### src/rtl/twowire_apb_splitter.sv
`default_nettype none
// +--------------------------------------------------------------------------+
// | twowire_apb_splitter: registered APB3 decoder/fan-out behind the DTM.     |
// | Revision: 1.0                                                            |
// +--------------------------------------------------------------------------+
module twowire_apb_splitter #(
  parameter int                         W_ADDR     = 8,
  parameter int                         N_SLAVES   = 2,
  parameter logic [N_SLAVES*W_ADDR-1:0] SLAVE_BASE = '0,
  parameter logic [N_SLAVES*W_ADDR-1:0] SLAVE_MASK = '0,
  parameter int                         TIMEOUT    = 255,
  parameter int                         W_TOCTR    = 8
) (
  input  logic                   dck,
  input  logic                   drst_n,
  input  logic [W_ADDR-1:0]      s_paddr,
  input  logic                   s_psel,
  input  logic                   s_penable,
  input  logic                   s_pwrite,
  input  logic [31:0]            s_pwdata,
  output logic                   s_pready,
  output logic                   s_pslverr,
  output logic [31:0]            s_prdata,
  output logic [W_ADDR-1:0]      m_paddr,
  output logic [N_SLAVES-1:0]    m_psel,
  output logic                   m_penable,
  output logic                   m_pwrite,
  output logic [31:0]            m_pwdata,
  input  logic [N_SLAVES-1:0]    m_pready,
  input  logic [N_SLAVES-1:0]    m_pslverr,
  input  logic [32*N_SLAVES-1:0] m_prdata,
  output logic                   timeout_evt
);

  typedef enum logic [1:0] {
    ST_IDLE   = 2'd0,
    ST_SETUP  = 2'd1,
    ST_ACCESS = 2'd2,
    ST_RESP   = 2'd3
  } state_t;

  localparam bit                 c_to_en   = (TIMEOUT != 0);
  localparam logic [W_TOCTR-1:0] c_to_last = W_TOCTR'(TIMEOUT - 1);

  state_t              state_q, state_d;
  logic [N_SLAVES-1:0] m_psel_q, m_psel_d;
  logic                m_penable_q, m_penable_d;
  logic [W_ADDR-1:0]   m_paddr_q, m_paddr_d;
  logic                m_pwrite_q, m_pwrite_d;
  logic [31:0]         m_pwdata_q, m_pwdata_d;
  logic                s_pready_q, s_pready_d;
  logic                s_pslverr_q, s_pslverr_d;
  logic [31:0]         s_prdata_q, s_prdata_d;
  logic                timeout_evt_q, timeout_evt_d;
  logic [W_TOCTR-1:0]  cnt_q, cnt_d;

  logic                w_dec_hit;
  logic [N_SLAVES-1:0] w_dec_sel;
  logic                w_sel_rdy;
  logic                w_sel_err;
  logic [31:0]         w_sel_rdata;

  // Priority decode: the first matching region claims the address.
  always_comb begin
    w_dec_hit = 1'b0;
    w_dec_sel = '0;
    for (int i = 0; i < N_SLAVES; i++) begin
      if (!w_dec_hit &&
          ((s_paddr & SLAVE_MASK[W_ADDR*i +: W_ADDR]) == SLAVE_BASE[W_ADDR*i +: W_ADDR])) begin
        w_dec_sel[i] = 1'b1;
        w_dec_hit    = 1'b1;
      end
    end
  end

  // The latched one-hot select doubles as the response lane select.
  always_comb begin
    w_sel_rdy   = 1'b0;
    w_sel_err   = 1'b0;
    w_sel_rdata = '0;
    for (int i = 0; i < N_SLAVES; i++) begin
      if (m_psel_q[i]) begin
        w_sel_rdy   = w_sel_rdy | m_pready[i];
        w_sel_err   = w_sel_err | m_pslverr[i];
        w_sel_rdata = w_sel_rdata | m_prdata[32*i +: 32];
      end
    end
  end

  always_comb begin
    state_d       = state_q;
    m_psel_d      = m_psel_q;
    m_penable_d   = m_penable_q;
    m_paddr_d     = m_paddr_q;
    m_pwrite_d    = m_pwrite_q;
    m_pwdata_d    = m_pwdata_q;
    s_pready_d    = 1'b0;
    s_pslverr_d   = s_pslverr_q;
    s_prdata_d    = s_prdata_q;
    timeout_evt_d = 1'b0;
    cnt_d         = cnt_q;
    case (state_q)
      ST_IDLE: begin
        if (s_psel && !s_penable) begin
          m_paddr_d  = s_paddr;
          m_pwrite_d = s_pwrite;
          m_pwdata_d = s_pwdata;
          if (w_dec_hit) begin
            m_psel_d = w_dec_sel;
            state_d  = ST_SETUP;
          end else begin
            s_pslverr_d = 1'b1;
            s_prdata_d  = '0;
            s_pready_d  = 1'b1;
            state_d     = ST_RESP;
          end
        end
      end
      ST_SETUP: begin
        cnt_d       = '0;
        m_penable_d = 1'b1;
        state_d     = ST_ACCESS;
      end
      ST_ACCESS: begin
        // A ready on the terminal count wins over the abort.
        if (w_sel_rdy) begin
          s_prdata_d  = w_sel_rdata;
          s_pslverr_d = w_sel_err;
          s_pready_d  = 1'b1;
          m_psel_d    = '0;
          m_penable_d = 1'b0;
          state_d     = ST_RESP;
        end else if (c_to_en && (cnt_q == c_to_last)) begin
          s_prdata_d    = '0;
          s_pslverr_d   = 1'b1;
          s_pready_d    = 1'b1;
          timeout_evt_d = 1'b1;
          m_psel_d      = '0;
          m_penable_d   = 1'b0;
          state_d       = ST_RESP;
        end else begin
          cnt_d = cnt_q + W_TOCTR'(1);
        end
      end
      ST_RESP: begin
        state_d = ST_IDLE;
      end
      default: begin
        state_d = ST_IDLE;
      end
    endcase
  end

  always_ff @(posedge dck) begin
    if (!drst_n) begin
      state_q       <= ST_IDLE;
      m_psel_q      <= '0;
      m_penable_q   <= 1'b0;
      m_paddr_q     <= '0;
      m_pwrite_q    <= 1'b0;
      m_pwdata_q    <= '0;
      s_pready_q    <= 1'b0;
      s_pslverr_q   <= 1'b0;
      s_prdata_q    <= '0;
      timeout_evt_q <= 1'b0;
      cnt_q         <= '0;
    end else begin
      state_q       <= state_d;
      m_psel_q      <= m_psel_d;
      m_penable_q   <= m_penable_d;
      m_paddr_q     <= m_paddr_d;
      m_pwrite_q    <= m_pwrite_d;
      m_pwdata_q    <= m_pwdata_d;
      s_pready_q    <= s_pready_d;
      s_pslverr_q   <= s_pslverr_d;
      s_prdata_q    <= s_prdata_d;
      timeout_evt_q <= timeout_evt_d;
      cnt_q         <= cnt_d;
    end
  end

  assign s_pready    = s_pready_q;
  assign s_pslverr   = s_pslverr_q;
  assign s_prdata    = s_prdata_q;
  assign m_paddr     = m_paddr_q;
  assign m_psel      = m_psel_q;
  assign m_penable   = m_penable_q;
  assign m_pwrite    = m_pwrite_q;
  assign m_pwdata    = m_pwdata_q;
  assign timeout_evt = timeout_evt_q;

endmodule
`default_nettype wire
### config.mk
export PLATFORM = ihp-sg13g2
export DESIGN_NAME = twowire_apb_splitter
export DESIGN_NICKNAME = d
export VERILOG_FILES = /design/src/rtl/twowire_apb_splitter.sv
export SDC_FILE = /design/constraint.sdc
export NUM_CORES = 1
export LEC_CHECK = 0
export ABC_AREA = 1
export ABC_CLOCK_PERIOD_IN_PS = 2300
export BUFFER_PORTS_ARGS = -buffer_cell sg13g2_buf_1
export CORE_UTILIZATION = 36
export DETAILED_ROUTE_END_ITERATION = 6
export GPL_TIMING_DRIVEN = 0
export SYNTH_ARGS = -nofsm -noshare
export SYNTH_HDL_FRONTEND = slang
export SYNTH_SLANG_ARGS = --single-unit
### constraint.sdc
create_clock -name dck -period 2.3 [get_ports dck]
set_input_delay 0.46 -clock dck [delete_from_list [all_inputs] [get_ports dck]]
set_output_delay 0.46 -clock dck [all_outputs]
set_load 0.01 [all_outputs]
Yosys cells after proc, flatten, opt, wreduce, memory -nomap -nowiden
Cells that the tools add are included.

operators by class
  bitwise operators = 5
  multiplexer cells = 25
  equal/unequal tests = 8
  reduce and logical (&&, ||, !) cells = 14
  $add $sub $neg = 1

operator list
  operator                                                                count
  32-bit 2-to-1 mux                                                       4
  32-bit bitwise OR                                                       1
  8-bit 2-to-1 mux                                                        2
  8-bit one-hot mux with 2 select lines                                   1
  1-bit 2-to-1 mux                                                        10
  2-bit 2-to-1 mux                                                        5
  2-bit AND reduction                                                     5
  8-bit by 1-bit adder with 8-bit output (second input constant)          1
  8-bit equality test (second input constant)                             1
  2-bit one-hot mux with 4 select lines                                   1
  2-bit != test (second input constant)                                   3
  3-bit AND reduction                                                     2
  2-bit nonzero test                                                      3
  2-bit equality test (second input constant)                             2
  2-bit one-hot mux with 2 select lines                                   1
  3-bit != test (second input constant)                                   1
  3-bit OR reduction                                                      1
  2-bit by 1-bit equality test with 1-bit output (second input constant)  1
  2-bit zero test                                                         1
  1-bit inverter                                                          2
  1-bit bitwise OR                                                        2
  1-bit one-hot mux with 2 select lines                                   1
  1-bit logical AND                                                       1
  1-bit zero test                                                         1

word-level totals
  input port bits = 113
  flip-flop bits (word level) = 89
  logic and storage cells = 64

Longest topological paths before layout
Gate-level depths: netlist (run 1).

  word-level depth = 5
  gate-level depth with buffers = 10

Worst setup path after synthesis (run 1)
No wires, ideal clock.

  kind = input to register
  start point = in s_penable
  end point = reg m_pwdata_q[21], in the netlist m_pwdata[21]
  setup time = 0.126 ns
  data required time = 2.174 ns
  data arrival time = 0.990 ns
  path slack = 1.184 ns
  stages = 7
  cell sequence = nor2_1 nand3_1 buf_1 buf_2 buf_2 o21ai_1 a21oi_1

between the ends
  cells in the longest elaborated chain, start to end = 3

RTL lines
  item                           RTL line  RTL
  start, declared                18        input logic s_penable,
  1-bit zero test                104       if (s_psel && !s_penable) begin
  1-bit logical AND              104
  2-bit AND reduction (no line)  -
  end signal, assigned           173       m_pwdata_q <= m_pwdata_d;
  end, declared                  50        logic [31:0] m_pwdata_q, m_pwdata_d;

Every way passes these cells.
A chain may end at the register's enable or synchronous reset.

Final worst setup path (run 1)
  start point = reg cnt_q[0]
  end point = reg m_penable_q, in the netlist m_penable

between the ends
  cells in the longest elaborated chain, start to end = 3

RTL lines
  item                           RTL line  RTL
  start, declared                55        logic [W_TOCTR-1:0] cnt_q, cnt_d;
  start signal, assigned         178       cnt_q <= cnt_d;
  8-bit equality test            133       end else if (c_to_en && (cnt_q == c_to_last)) begin
  3-bit != test (no line)        -
  2-bit AND reduction (no line)  -
  end signal, assigned           170       m_penable_q <= m_penable_d;
  end, declared                  47        logic m_penable_q, m_penable_d;

Every way passes these cells.

==> metrics.md, run 1 <==
| Metric | Value |
|---|---|
| Outcome | `finished with violations` |
| Failing checks | `fanout limit` |
| Antenna cells | `0` |
| Switching pwr | `548 uW` |
| CTS max path bufs | `2` |
| First-pass GRT wire length | `between 20000 and 25000 um` |
| Fin cells | `just under 700` |
| Clock power share | `28.4%` |
| # clock sinks | `between 80 and 90` |
| Tightest Pin Transition | `227 ps` |
| Max-fanout violation count | `1` |
| Hold crit path type | `reg -> reg` |
| Final Max Slew Viols | `0` |
| Sequential fraction of the synthesis area | `63.5%` |
| Cell family with most CP delay | `buffers and inverters` |
| Critical path origin | `cnt_q[0]$_SDFFE_PN0P_` |
| Vias in the first global route | `3523` |
| Drt via density | `4.99` |
| Total negative slack | `0 ps` |
| Post-Syn Instances | `~380` |
| Post-DP HPWL | `12800 um` |
| Period utilization | `60.4%` |
| Worst Skew | `4.11 ps` |
| Yosys cell types | `22` |
| Critical-path cell list | `inv_4, nand2_2, nor2_2, nand2_2, nand2_1, nand2_1, buf_4, buf_1, buf_4, buf_1, a22oi_1, nor2_1` |
| Ports | `192` |
| Layout cell share with drive strength beyond 1 | `6.23%` |
| PostCTS Resize Cnt | `0` |
| CTS buffer count | `17` |
| Arrival @ worst endpoint | `1590 ps` |
| Peak supply drop | `0.0123 V` |
| Post-DR wirelength/cell | `between 20 and 25 um` |
| Worst path required time | `2500 ps` |
| Setup bufs post-CTS | `0` |
| Netlist Area Pre-Place | `0.00679 mm^2` |
| Crit path kind | `reg -> reg` |
| Max_slew headroom | `roughly 90%` |
| DRC | `0` |
| Port buffer count | `155` |
| Pwr/cell area | `359 mW/mm^2` |
| Reg2Reg Launch Point | `cnt_q[0]$_SDFFE_PN0P_` |
| Vias | `3360` |
| Pwr Total | `3.30 mW` |
| Synth Warn # | `1` |
| Tapcell count | `0` |
| Vert. Die Dim | `172 um` |
| Most common cell after layout, fill and taps aside | `buf_1` |
| Clock-pin slew on the worst setup and hold paths | `40 ps` |
| Final Hold Fails | `0` |
| Final ANT Viol Nets | `0` |
| Fin nets | `781` |
| Slowest stage delay, CP | `230 ps` |
| Area Overhead vs Synth | `35.0%` |
| Worst Setup End Kind | `flip-flop` |
| Internal Power | `2.75 mW` |
| Final Wtd Congestion | `0.560` |
| Slowest-stage cell, CP | `dfrbpq_1` |
| Synth top area cells | `dfrbpq_1, a21oi_1, nor2_1, o21ai_1, a22oi_1` |
| Initial drt markers | `164` |
| Antenna violations before repair | `0` |
| FP Rows | `35` |
| Initial Util | `37.5%` |
| Filler cells | `between 1000 and 1500` |
| Post-Syn Area per Cell | `approximately 18 um^2` |
| Placed insts | `649` |
| H-tree Lvls | `4` |
| Logic pwr share | `6.1%` |
| Hold Crit Start | `m_pwdata[24]$_SDFFE_PN0P_` |
| Leakage | `598 nW` |
| Yosys top cell area share | `63.5%` |
| Max frequency | `720 MHz` |
| Clock tree root buffer cell | `buf_4` |
| Final setup violation count | `0` |
| Switching share of power | `16.6%` |
| Most frequent cells in the layout | `buf_1, dfrbpq_1, tiehi` |
| Fin crit period | `1390 ps` |
| CTS tree | `built` |
| Worst Setup Start Kind | `flip-flop` |
| Maximum fanout along the worst path | `8` |
| Flop pwr share | `65.5%` |
| Flops & latches, synth | `88` |
| GRT Overall Usage | `7.12%` |
| Die footprint | `0.0297 mm^2` |
| Die width | `roughly 170 um` |
| Largest net degree at the start of global routing | `17` |
| CTS Hold Bufs | `0` |
| Latest clock arrival within the worst-skew pair | `around 330 ps` |
| Leftover overflow at the end of global routing | `0` |
| RSZ-0062 raised after global routing | `false` |
| Yosys top cell by area | `dfrbpq_1` |
| Core area | `~0.018 mm^2` |
| Worst path bufs/invs | `5` |
| Pre-antenna DRT Iters | `4` |
| Total wire length | `15700 um` |
| Fin util | `around half` |
| Max-cap violations | `0` |
## cell type report
type / count / area, um^2 / share of cell area (%)
Buffer: 27 / 283 / 3.09
Clock buffer: 17 / 392 / 4.27
Clock inverter: 8 / 43.5 / 0.475
Inverter: 52 / 294 / 3.20
Multi-Input combinational cell: 212 / 1890 / 20.6
Sequential cell: 88 / 4310 / 47.0
Tie cell: 89 / 646 / 7.04
Timing Repair Buffer: 181 / 1310 / 14.3
## per-layer routing
metal / routed length [um] / track usage (%) / up-vias
Metal1: - / - / 1822
Metal2: 7720 / 16.7 / 1498
Metal3: 7820 / 12.2 / 40
Metal4: 139 / 0 / 0
Metal5: 0 / 0 / -
## synthesized netlist by cell type
library cell and count:
a221oi_1 1, nand2b_1 1, dfrbpq_1 88, nand2_2 5
nand2_1 15, inv_1 50, buf_2 5, o21ai_1 41
nand3b_1 1, nor2b_1 2, tiehi 1, a22oi_1 33
buf_8 3, tielo 1, inv_4 2, buf_1 15
nor2_1 52, nand3_1 3, a21oi_1 51, nor3_1 1
nor2_2 6, buf_4 4
## logic make-up after synthesis
| group | count (synthesis) | synth area share [%] |
|---|---|---|
| flip-flops | 88 | 63.5 |
| AO/OA/AOI/OAI | 126 | 17.8 |
| AND/OR/NAND/NOR | 86 | 10.0 |
| buffers and inverters | 79 | 8.50 |
| other | 2 | 0.214 |
## power groups by stage
stage / Combinational, mW / Sequential (mW) / Clock [mW]
after floorplan: 0.0903 / 2.19 / 0
after global placement: 0.186 / 2.18 / 0
after detailed placement: 0.199 / 2.18 / 0
after CTS: 0.201 / 2.16 / 0.962
after global routing: 0.229 / 2.16 / 1.02
final: 0.201 / 2.16 / 0.936
## worst register-to-register path, stage delays in order (launching register included)
cell	delay [ps]
dfrbpq_1	230
inv_4	40
nand2_2	30
nor2_2	30
nand2_2	40
nand2_1	50
nand2_1	50
buf_4	100
buf_1	180
buf_4	160
buf_1	190
a22oi_1	100
nor2_1	70
## stage by stage
stage	area, um^2	setup WS [ps]	hold slack (ps)
finish	9170	910	285
global placement	8550	1010	274
detailed placement	8740	619	278
CTS	9170	919	288
global route	9170	781	299
floorplan	7420	1180	270
## flip-flops by register name (all words and copies together) (netlist names)
register     count
cnt_q            8
m_paddr          8
m_penable        1
m_psel           1
m_pwdata        32
m_pwrite         1
s_prdata        32
s_pready         1
s_pslverr        1
state_q          2
timeout_evt      1
## worst paths after layout
check | end | slack [ps] | depth (start not counted)
worst max-delay path | m_penable$_SDFFE_PN0P_ | 910 | 12
worst min-delay path | m_pwdata[24]$_SDFFE_PN0P_ | 290 | 2
worst max register to register | m_penable$_SDFFE_PN0P_ | 910 | 12
worst min register to register | m_pwdata[24]$_SDFFE_PN0P_ | 290 | 2
Note: power is estimated with default switching activity, not from simulation.
==> run 2, diff against run 1 <==
--- a/config.mk
+++ b/config.mk
@@ -6,11 +6,12 @@
 export NUM_CORES = 1
 export LEC_CHECK = 0
 export ABC_AREA = 1
-export ABC_CLOCK_PERIOD_IN_PS = 2300
+export ABC_CLOCK_PERIOD_IN_PS = 1100
 export BUFFER_PORTS_ARGS = -buffer_cell sg13g2_buf_1
 export CORE_UTILIZATION = 36
 export DETAILED_ROUTE_END_ITERATION = 6
 export GPL_TIMING_DRIVEN = 0
+export PLACE_DENSITY = 0.67
 export SYNTH_ARGS = -nofsm -noshare
 export SYNTH_HDL_FRONTEND = slang
 export SYNTH_SLANG_ARGS = --single-unit
==> constraint.sdc (replaced) <==
create_clock -name dck -period 1.1 [get_ports dck]
set_input_delay 0.22 -clock dck [delete_from_list [all_inputs] [get_ports dck]]
set_output_delay 0.22 -clock dck [all_outputs]
set_load 0.01 [all_outputs]
==> run 2 against run 1 <==
Compared with the run above:
- the flow still finishes with violations (fanout limit)
- combinational power is 140% higher
- largest power group unchanged
- design area is 5.5% higher
- sequential share of layout area is 2.3 points lower
- clock power is 110% higher
- sequential power is 110% higher
- flip-flop and latch count stayed put
- clock skew is 2.2 ps higher
- first-iteration DRC count is 16% higher
==> metrics.md, run 2 (synthesis results as in run 1) <==
| Metric | Value |
|---|---|
| Outcome | `finished with violations` |
| Failing checks | `fanout limit` |
| Clock tree root buffer cell | `buf_4` |
| Post-DR wirelength/cell | `23.4 um` |
| Vias in the first global route | `between 3000 and 4000` |
| Slowest stage delay, CP | `about 200 ps` |
| Leftover overflow at the end of global routing | `0` |
| Final Wtd Congestion | `0.584` |
| Layout cell share with drive strength beyond 1 | `between 10% and 20%` |
| Tightest Pin Transition | `193 ps` |
| Flop pwr share | `between 60% and 70%` |
| Switching share of power | `16.5%` |
| Pwr/cell area | `a little over 700 mW/mm^2` |
| Vias | `3433` |
| Most common cell after layout, fill and taps aside | `buf_1` |
| Die width | `172 um` |
| RSZ-0062 raised after global routing | `true` |
| Pre-antenna DRT Iters | `4` |
| Fin nets | `801` |
| Max-cap violations | `0` |
| Vert. Die Dim | `about 170 um` |
| Fin cells | `694` |
| CTS max path bufs | `2` |
| Logic pwr share | `6.8%` |
| Clock-pin slew on the worst setup and hold paths | `40 ps` |
| Placed insts | `649` |
| Antenna cells | `0` |
| Final Hold Fails | `0` |
| Final ANT Viol Nets | `0` |
| Initial Util | `37.5%` |
| Initial drt markers | `190` |
| Max frequency | `925 MHz` |
| Period utilization | `98.3%` |
| Peak supply drop | `0.0131 V` |
| Hold crit path type | `in -> reg` |
| Die footprint | `0.0297 mm^2` |
| Placed instance area | `just under 0.009 mm^2` |
| Hold Crit Start | `m_pslverr[0]` |
| Max_slew headroom | `approximately 92%` |
| Core area | `between 0.015 and 0.02 mm^2` |
| Final setup violation count | `0` |
| Fin Hold WS | `66.3 ps` |
| Max-fanout violation count | `1` |
| Port buffer count | `about 160` |
| Filler cells | `1018` |
| Maximum fanout along the worst path | `8` |
| Worst path required time | `1310 ps` |
| Worst Setup Start Kind | `flip-flop` |
| Worst Skew | `6.27 ps` |
| Cell family with most CP delay | `simple AND/OR/NAND/NOR gates` |
| Worst path bufs/invs | `4` |
| FP Rows | `35` |
| Leakage | `578 nW` |
| Slowest-stage cell, CP | `dfrbpq_2` |
| Critical path origin | `cnt_q[2]$_SDFFE_PN0P_` |
| Internal Power | `5.79 mW` |
| Tapcell count | `0` |
| Switching pwr | `1.14 mW` |
| H-tree Lvls | `4` |
| First-pass GRT wire length | `24800 um` |
| Most frequent cells in the layout | `buf_1, tiehi, dfrbpq_1` |
| Critical-path cell list | `nand2_2, nor2_2, nand2_2, nand2_2, nand2_2, buf_8, buf_16, buf_4, buf_16, a22oi_1, nor2_1` |
| GRT Overall Usage | `7.33%` |
| Most numerous cell on the critical path | `nand2_2` |
| Ports | `192` |
| Worst Setup End Kind | `flip-flop` |
| Flop-to-flop setup slack | `20 ps` |
| # clock sinks | `between 80 and 90` |
| DRC | `0` |
| Reg2Reg Launch Point | `cnt_q[2]$_SDFFE_PN0P_` |
| Clock power share | `28.0%` |
| Area Overhead vs Synth | `42.5%` |
| Arrival @ worst endpoint | `1290 ps` |
| Crit path kind | `reg -> reg` |
| Antenna violations before repair | `0` |
| Final Max Slew Viols | `0` |
| CTS tree | `built` |
| Final instance area | `around 0.0097 mm^2` |
| CTS buffer count | `17` |
| Post-DP HPWL | `13000 um` |
| Drt via density | `4.95` |
| Fin crit period | `~1100 ps` |
| Latest clock arrival within the worst-skew pair | `330 ps` |
| Largest net degree at the start of global routing | `17` |
| Total wire length | `16200 um` |
| CTS Hold Bufs | `0` |
[run 2: changes by cell type in the layout (fill, tap and decap cells not counted), sizes merged]
cell  before  now
buf      225  245
[run 2: final timing paths]
kind	depth (start not counted)	endpoint
worst max register to register	11	s_prdata[3]$_SDFFE_PN0P_
worst max-delay path	11	s_prdata[3]$_SDFFE_PN0P_
worst min-delay path	3	s_pslverr$_SDFFE_PN0P_
worst min register to register	2	m_pwdata[22]$_SDFFE_PN0P_
[run 2: tightest hold or removal path, cell delays in order]
cell	delay, ps
buf_1	50
inv_1	30
a221oi_1	60
[run 2: repair_timing]
action | CTS | global route
endpoints found under the hold margin | 0 | 0
pin swaps | 3 | 11
gates resized for setup | 27 | 36
endpoints found under the setup margin | 73 | 71
setup buffers | 4 | 16
[run 2: routing by layer]
metal | vias to the layer above | GRT usage [%] | routed length, um
Metal1 | 1864 | - | -
Metal2 | 1542 | 16.7 | 7980
Metal3 | 23 | 12.9 | 8170
Metal4 | 4 | 0 | 60
Metal5 | - | 0 | 13
[run 2: final cells by class]
type | count | area (um^2) | area share [%]
multi-input combinational | 212 | 1910 | 19.8
sequential | 88 | 4330 | 44.7
clock buffer | 17 | 392 | 4.05
buffer | 27 | 347 | 3.58
clock inverter | 8 | 43.5 | 0.450
tie | 89 | 646 | 6.67
timing repair buffer | 201 | 1720 | 17.8
inverter | 52 | 294 | 3.04
[run 2: power groups by stage]
| stage | logic [mW] | registers [mW] | clock network [mW] |
|---|---|---|---|
| 3_5_place_dp | 0.419 | 4.56 | 0 |
| 4_1_cts | 0.433 | 4.52 | 1.99 |
| 6_report | 0.473 | 4.52 | 1.94 |
| 3_3_place_gp | 0.389 | 4.56 | 0 |
| 2_1_floorplan | 0.189 | 4.58 | 0 |
| 5_1_grt | 0.532 | 4.52 | 2.12 |
[run 2: stage by stage]
stage                     setup TNS, ps  power, mW  worst slack, ps  utilization, %
after global placement                0       4.95             53.0            47.2
after global routing               -784       7.18            -80.1            53.5
after detailed placement         -14100       4.98             -318            48.3
final                                 0       6.93             19.2            53.5
after CTS                         -2.11       6.94            -2.11            51.4
after floorplan                       0       4.77              222               -
==> run 3, diff against run 2 <==
==> constraint.sdc (replaced) <==
create_clock -name dck -period 1.1 [get_ports dck]
set_input_delay 0.055 -clock dck [delete_from_list [all_inputs] [get_ports dck]]
set_output_delay 0.055 -clock dck [all_outputs]
set_load 0.01 [all_outputs]
==> run 3 against run 2 <==
Compared with the run above:
- the run still ends with fanout limit unresolved
- cell count increased by 11%
- die area unchanged
- sequential share of layout area shrank 5.0 points
- first-iteration DRC count rose by 22%
- clock power about the same
- critical path depth is the same
- non-clock buffer count increased by 75
- register-to-register slack barely moved
- clock skew barely moved
- global-route usage increased by 0.91 points
- highest routed layer is now Metal4
==> metrics.md, run 3 (synthesis results as in run 1) <==
| Metric | Value |
|---|---|
| Internal Power | `a little under 6 mW` |
| GRT Overall Usage | `slightly above 8%` |
| Latest clock arrival within the worst-skew pair | `roughly 330 ps` |
| Final Max Slew Viols | `0` |
| Final setup violation count | `0` |
| Fin crit period | `1090 ps` |
| Placed insts | `649` |
| Outcome | `finished with violations` |
| Max_slew headroom | `92.3%` |
| Maximum fanout along the worst path | `8` |
| Clock power share | `between 20% and 30%` |
| Flop pwr share | `63.7%` |
| Most common cell after layout, fill and taps aside | `buf_1` |
| Fin cells | `769` |
| Vert. Die Dim | `172 um` |
| Leftover overflow at the end of global routing | `0` |
| # clock sinks | `88` |
| Crit path kind | `reg -> reg` |
| Hold crit path type | `in -> reg` |
| Fin nets | `876` |
| Initial drt markers | `232` |
| Critical-path cell list | `nand2_2, nor2_2, nand2_2, nand2_2, nand2_2, buf_8, buf_16, buf_4, buf_16, a22oi_1, nor2_1` |
| Worst path required time | `1320 ps` |
| Logic pwr share | `9.1%` |
| Fin util | `60.3%` |
| Worst Skew | `6.25 ps` |
| Leakage | `537 nW` |
| Area of the multi-input gates | `0.00191 mm^2` |
| CTS max path bufs | `2` |
| Post-DP HPWL | `13000 um` |
| Clock-pin slew on the worst setup and hold paths | `roughly 40 ps` |
| Most frequent cells in the layout | `buf_1, tiehi, dfrbpq_1` |
| Fin Hold WS | `51.7 ps` |
| Total wire length | `18100 um` |
| Max frequency | `919 MHz` |
| Max-cap violations | `0` |
| RSZ-0062 raised after global routing | `true` |
| Slowest-stage cell, CP | `dfrbpq_2` |
| Initial Util | `between 30% and 40%` |
| Worst Setup End Kind | `flip-flop` |
| Peak supply drop | `0.0156 V` |
| DRC | `0` |
| Worst Setup Start Kind | `flip-flop` |
| FP Rows | `35` |
| Tightest Pin Transition | `192 ps` |
| First-pass GRT wire length | `27900 um` |
| Final Hold Fails | `0` |
| Core area | `roughly 0.018 mm^2` |
| Max-fanout violation count | `1` |
| Post-DR wirelength/cell | `approximately 23 um` |
| Vias in the first global route | `4052` |
| Final Wtd Congestion | `0.584` |
| Area Overhead vs Synth | `60.6%` |
| Largest net degree at the start of global routing | `17` |
| H-tree Lvls | `4` |
| Antenna cells | `0` |
| Slowest stage delay, CP | `200 ps` |
| Most numerous cell on the critical path | `nand2_2` |
| Vias | `around 3800` |
| FF-to-FF path depth | `11` |
| Die width | `172 um` |
| Pwr Total | `7.10 mW` |
| Final worst slack | `around 12 ps` |
| Final instance area | `0.0109 mm^2` |
| CTS buffer count | `17` |
| Pre-antenna DRT Iters | `4` |
| Layout cell share with drive strength beyond 1 | `9.88%` |
| Port buffer count | `about 160` |
| Sequential standard cell area | `about 0.0043 mm^2` |
| Pwr/cell area | `651 mW/mm^2` |
| Placed instance area | `between 0.008 and 0.009 mm^2` |
| Antenna violations before repair | `0` |
| Worst Hold Depth | `4` |
| Dpl ws | `-282 ps` |
| Drt via density | `4.91` |
| Die footprint | `0.0297 mm^2` |
| Switching pwr | `about 1.2 mW` |
| Ports | `between 150 and 200` |
| Filler cells | `896` |
| Failing checks | `fanout limit` |
| CTS tree | `built` |
| Switching share of power | `16.5%` |
| Period utilization | `98.9%` |
| Final ANT Viol Nets | `0` |
| Arrival @ worst endpoint | `1300 ps` |
| Tapcell count | `0` |
| Clock tree root buffer cell | `buf_4` |
| Total negative slack | `0 ps` |
[run 3: cell types whose count changed in the layout (fill, tap and decap cells not counted), sizes merged]
cell / previous run / this run
dlygate4sd3: 0 / 75
[run 3: layer usage]
metal	routed length [um]	GRT usage, %	vias up
Metal1	-	-	2017
Metal2	9450	20.1	1717
Metal3	8430	13.5	41
Metal4	182	0.138	0
Metal5	0	0	-
[run 3: layout make-up]
class                   instances  area share [%]
flip-flops and latches         88            39.7
repair buffers                276            27.0
multi-input cells             212            17.5
tie cells                      89            5.92
clock buffers                  17            3.59
plain buffers                  27            3.18
inverters                      52            2.69
clock inverters                 8           0.399
[run 3: path summary, 6_finish.rpt]
kind / to / startpoint / slack [ps]
hold reg to reg: m_pwdata[22]$_SDFFE_PN0P_ / m_pwdata[22]$_SDFFE_PN0P_ / 290
hold / removal: timeout_evt$_SDFF_PP0_ / m_pready[0] / 50
setup / recovery: s_prdata[5]$_SDFFE_PN0P_ / cnt_q[2]$_SDFFE_PN0P_ / 10
setup reg to reg: s_prdata[5]$_SDFFE_PN0P_ / cnt_q[2]$_SDFFE_PN0P_ / 10
[run 3: power groups by stage]
stage          registers (mW)  logic, mW  clock network, mW
4_1_cts                  4.52      0.596               1.99
3_5_place_dp             4.56      0.419                  0
6_report                 4.52      0.645               1.93
3_3_place_gp             4.56      0.389                  0
2_1_floorplan            4.58      0.189                  0
5_1_grt                  4.52      0.712               2.12
[run 3: timing repair]
action,4_1_cts,5_1_grt
hold buffers,75,0
pin swaps,3,10
gates resized for setup,27,36
gates cloned,0,0
hold endpoints to repair,74,0
setup buffers,4,16
endpoints found under the setup margin,73,71
[run 3: critical path: cells and delay by family (launching register included)]
kind	cells	cell delay, ps
buffers and inverters	4	330
AO/OA/AOI/OAI	1	90
flip-flops	1	200
AND/OR/NAND/NOR	6	360
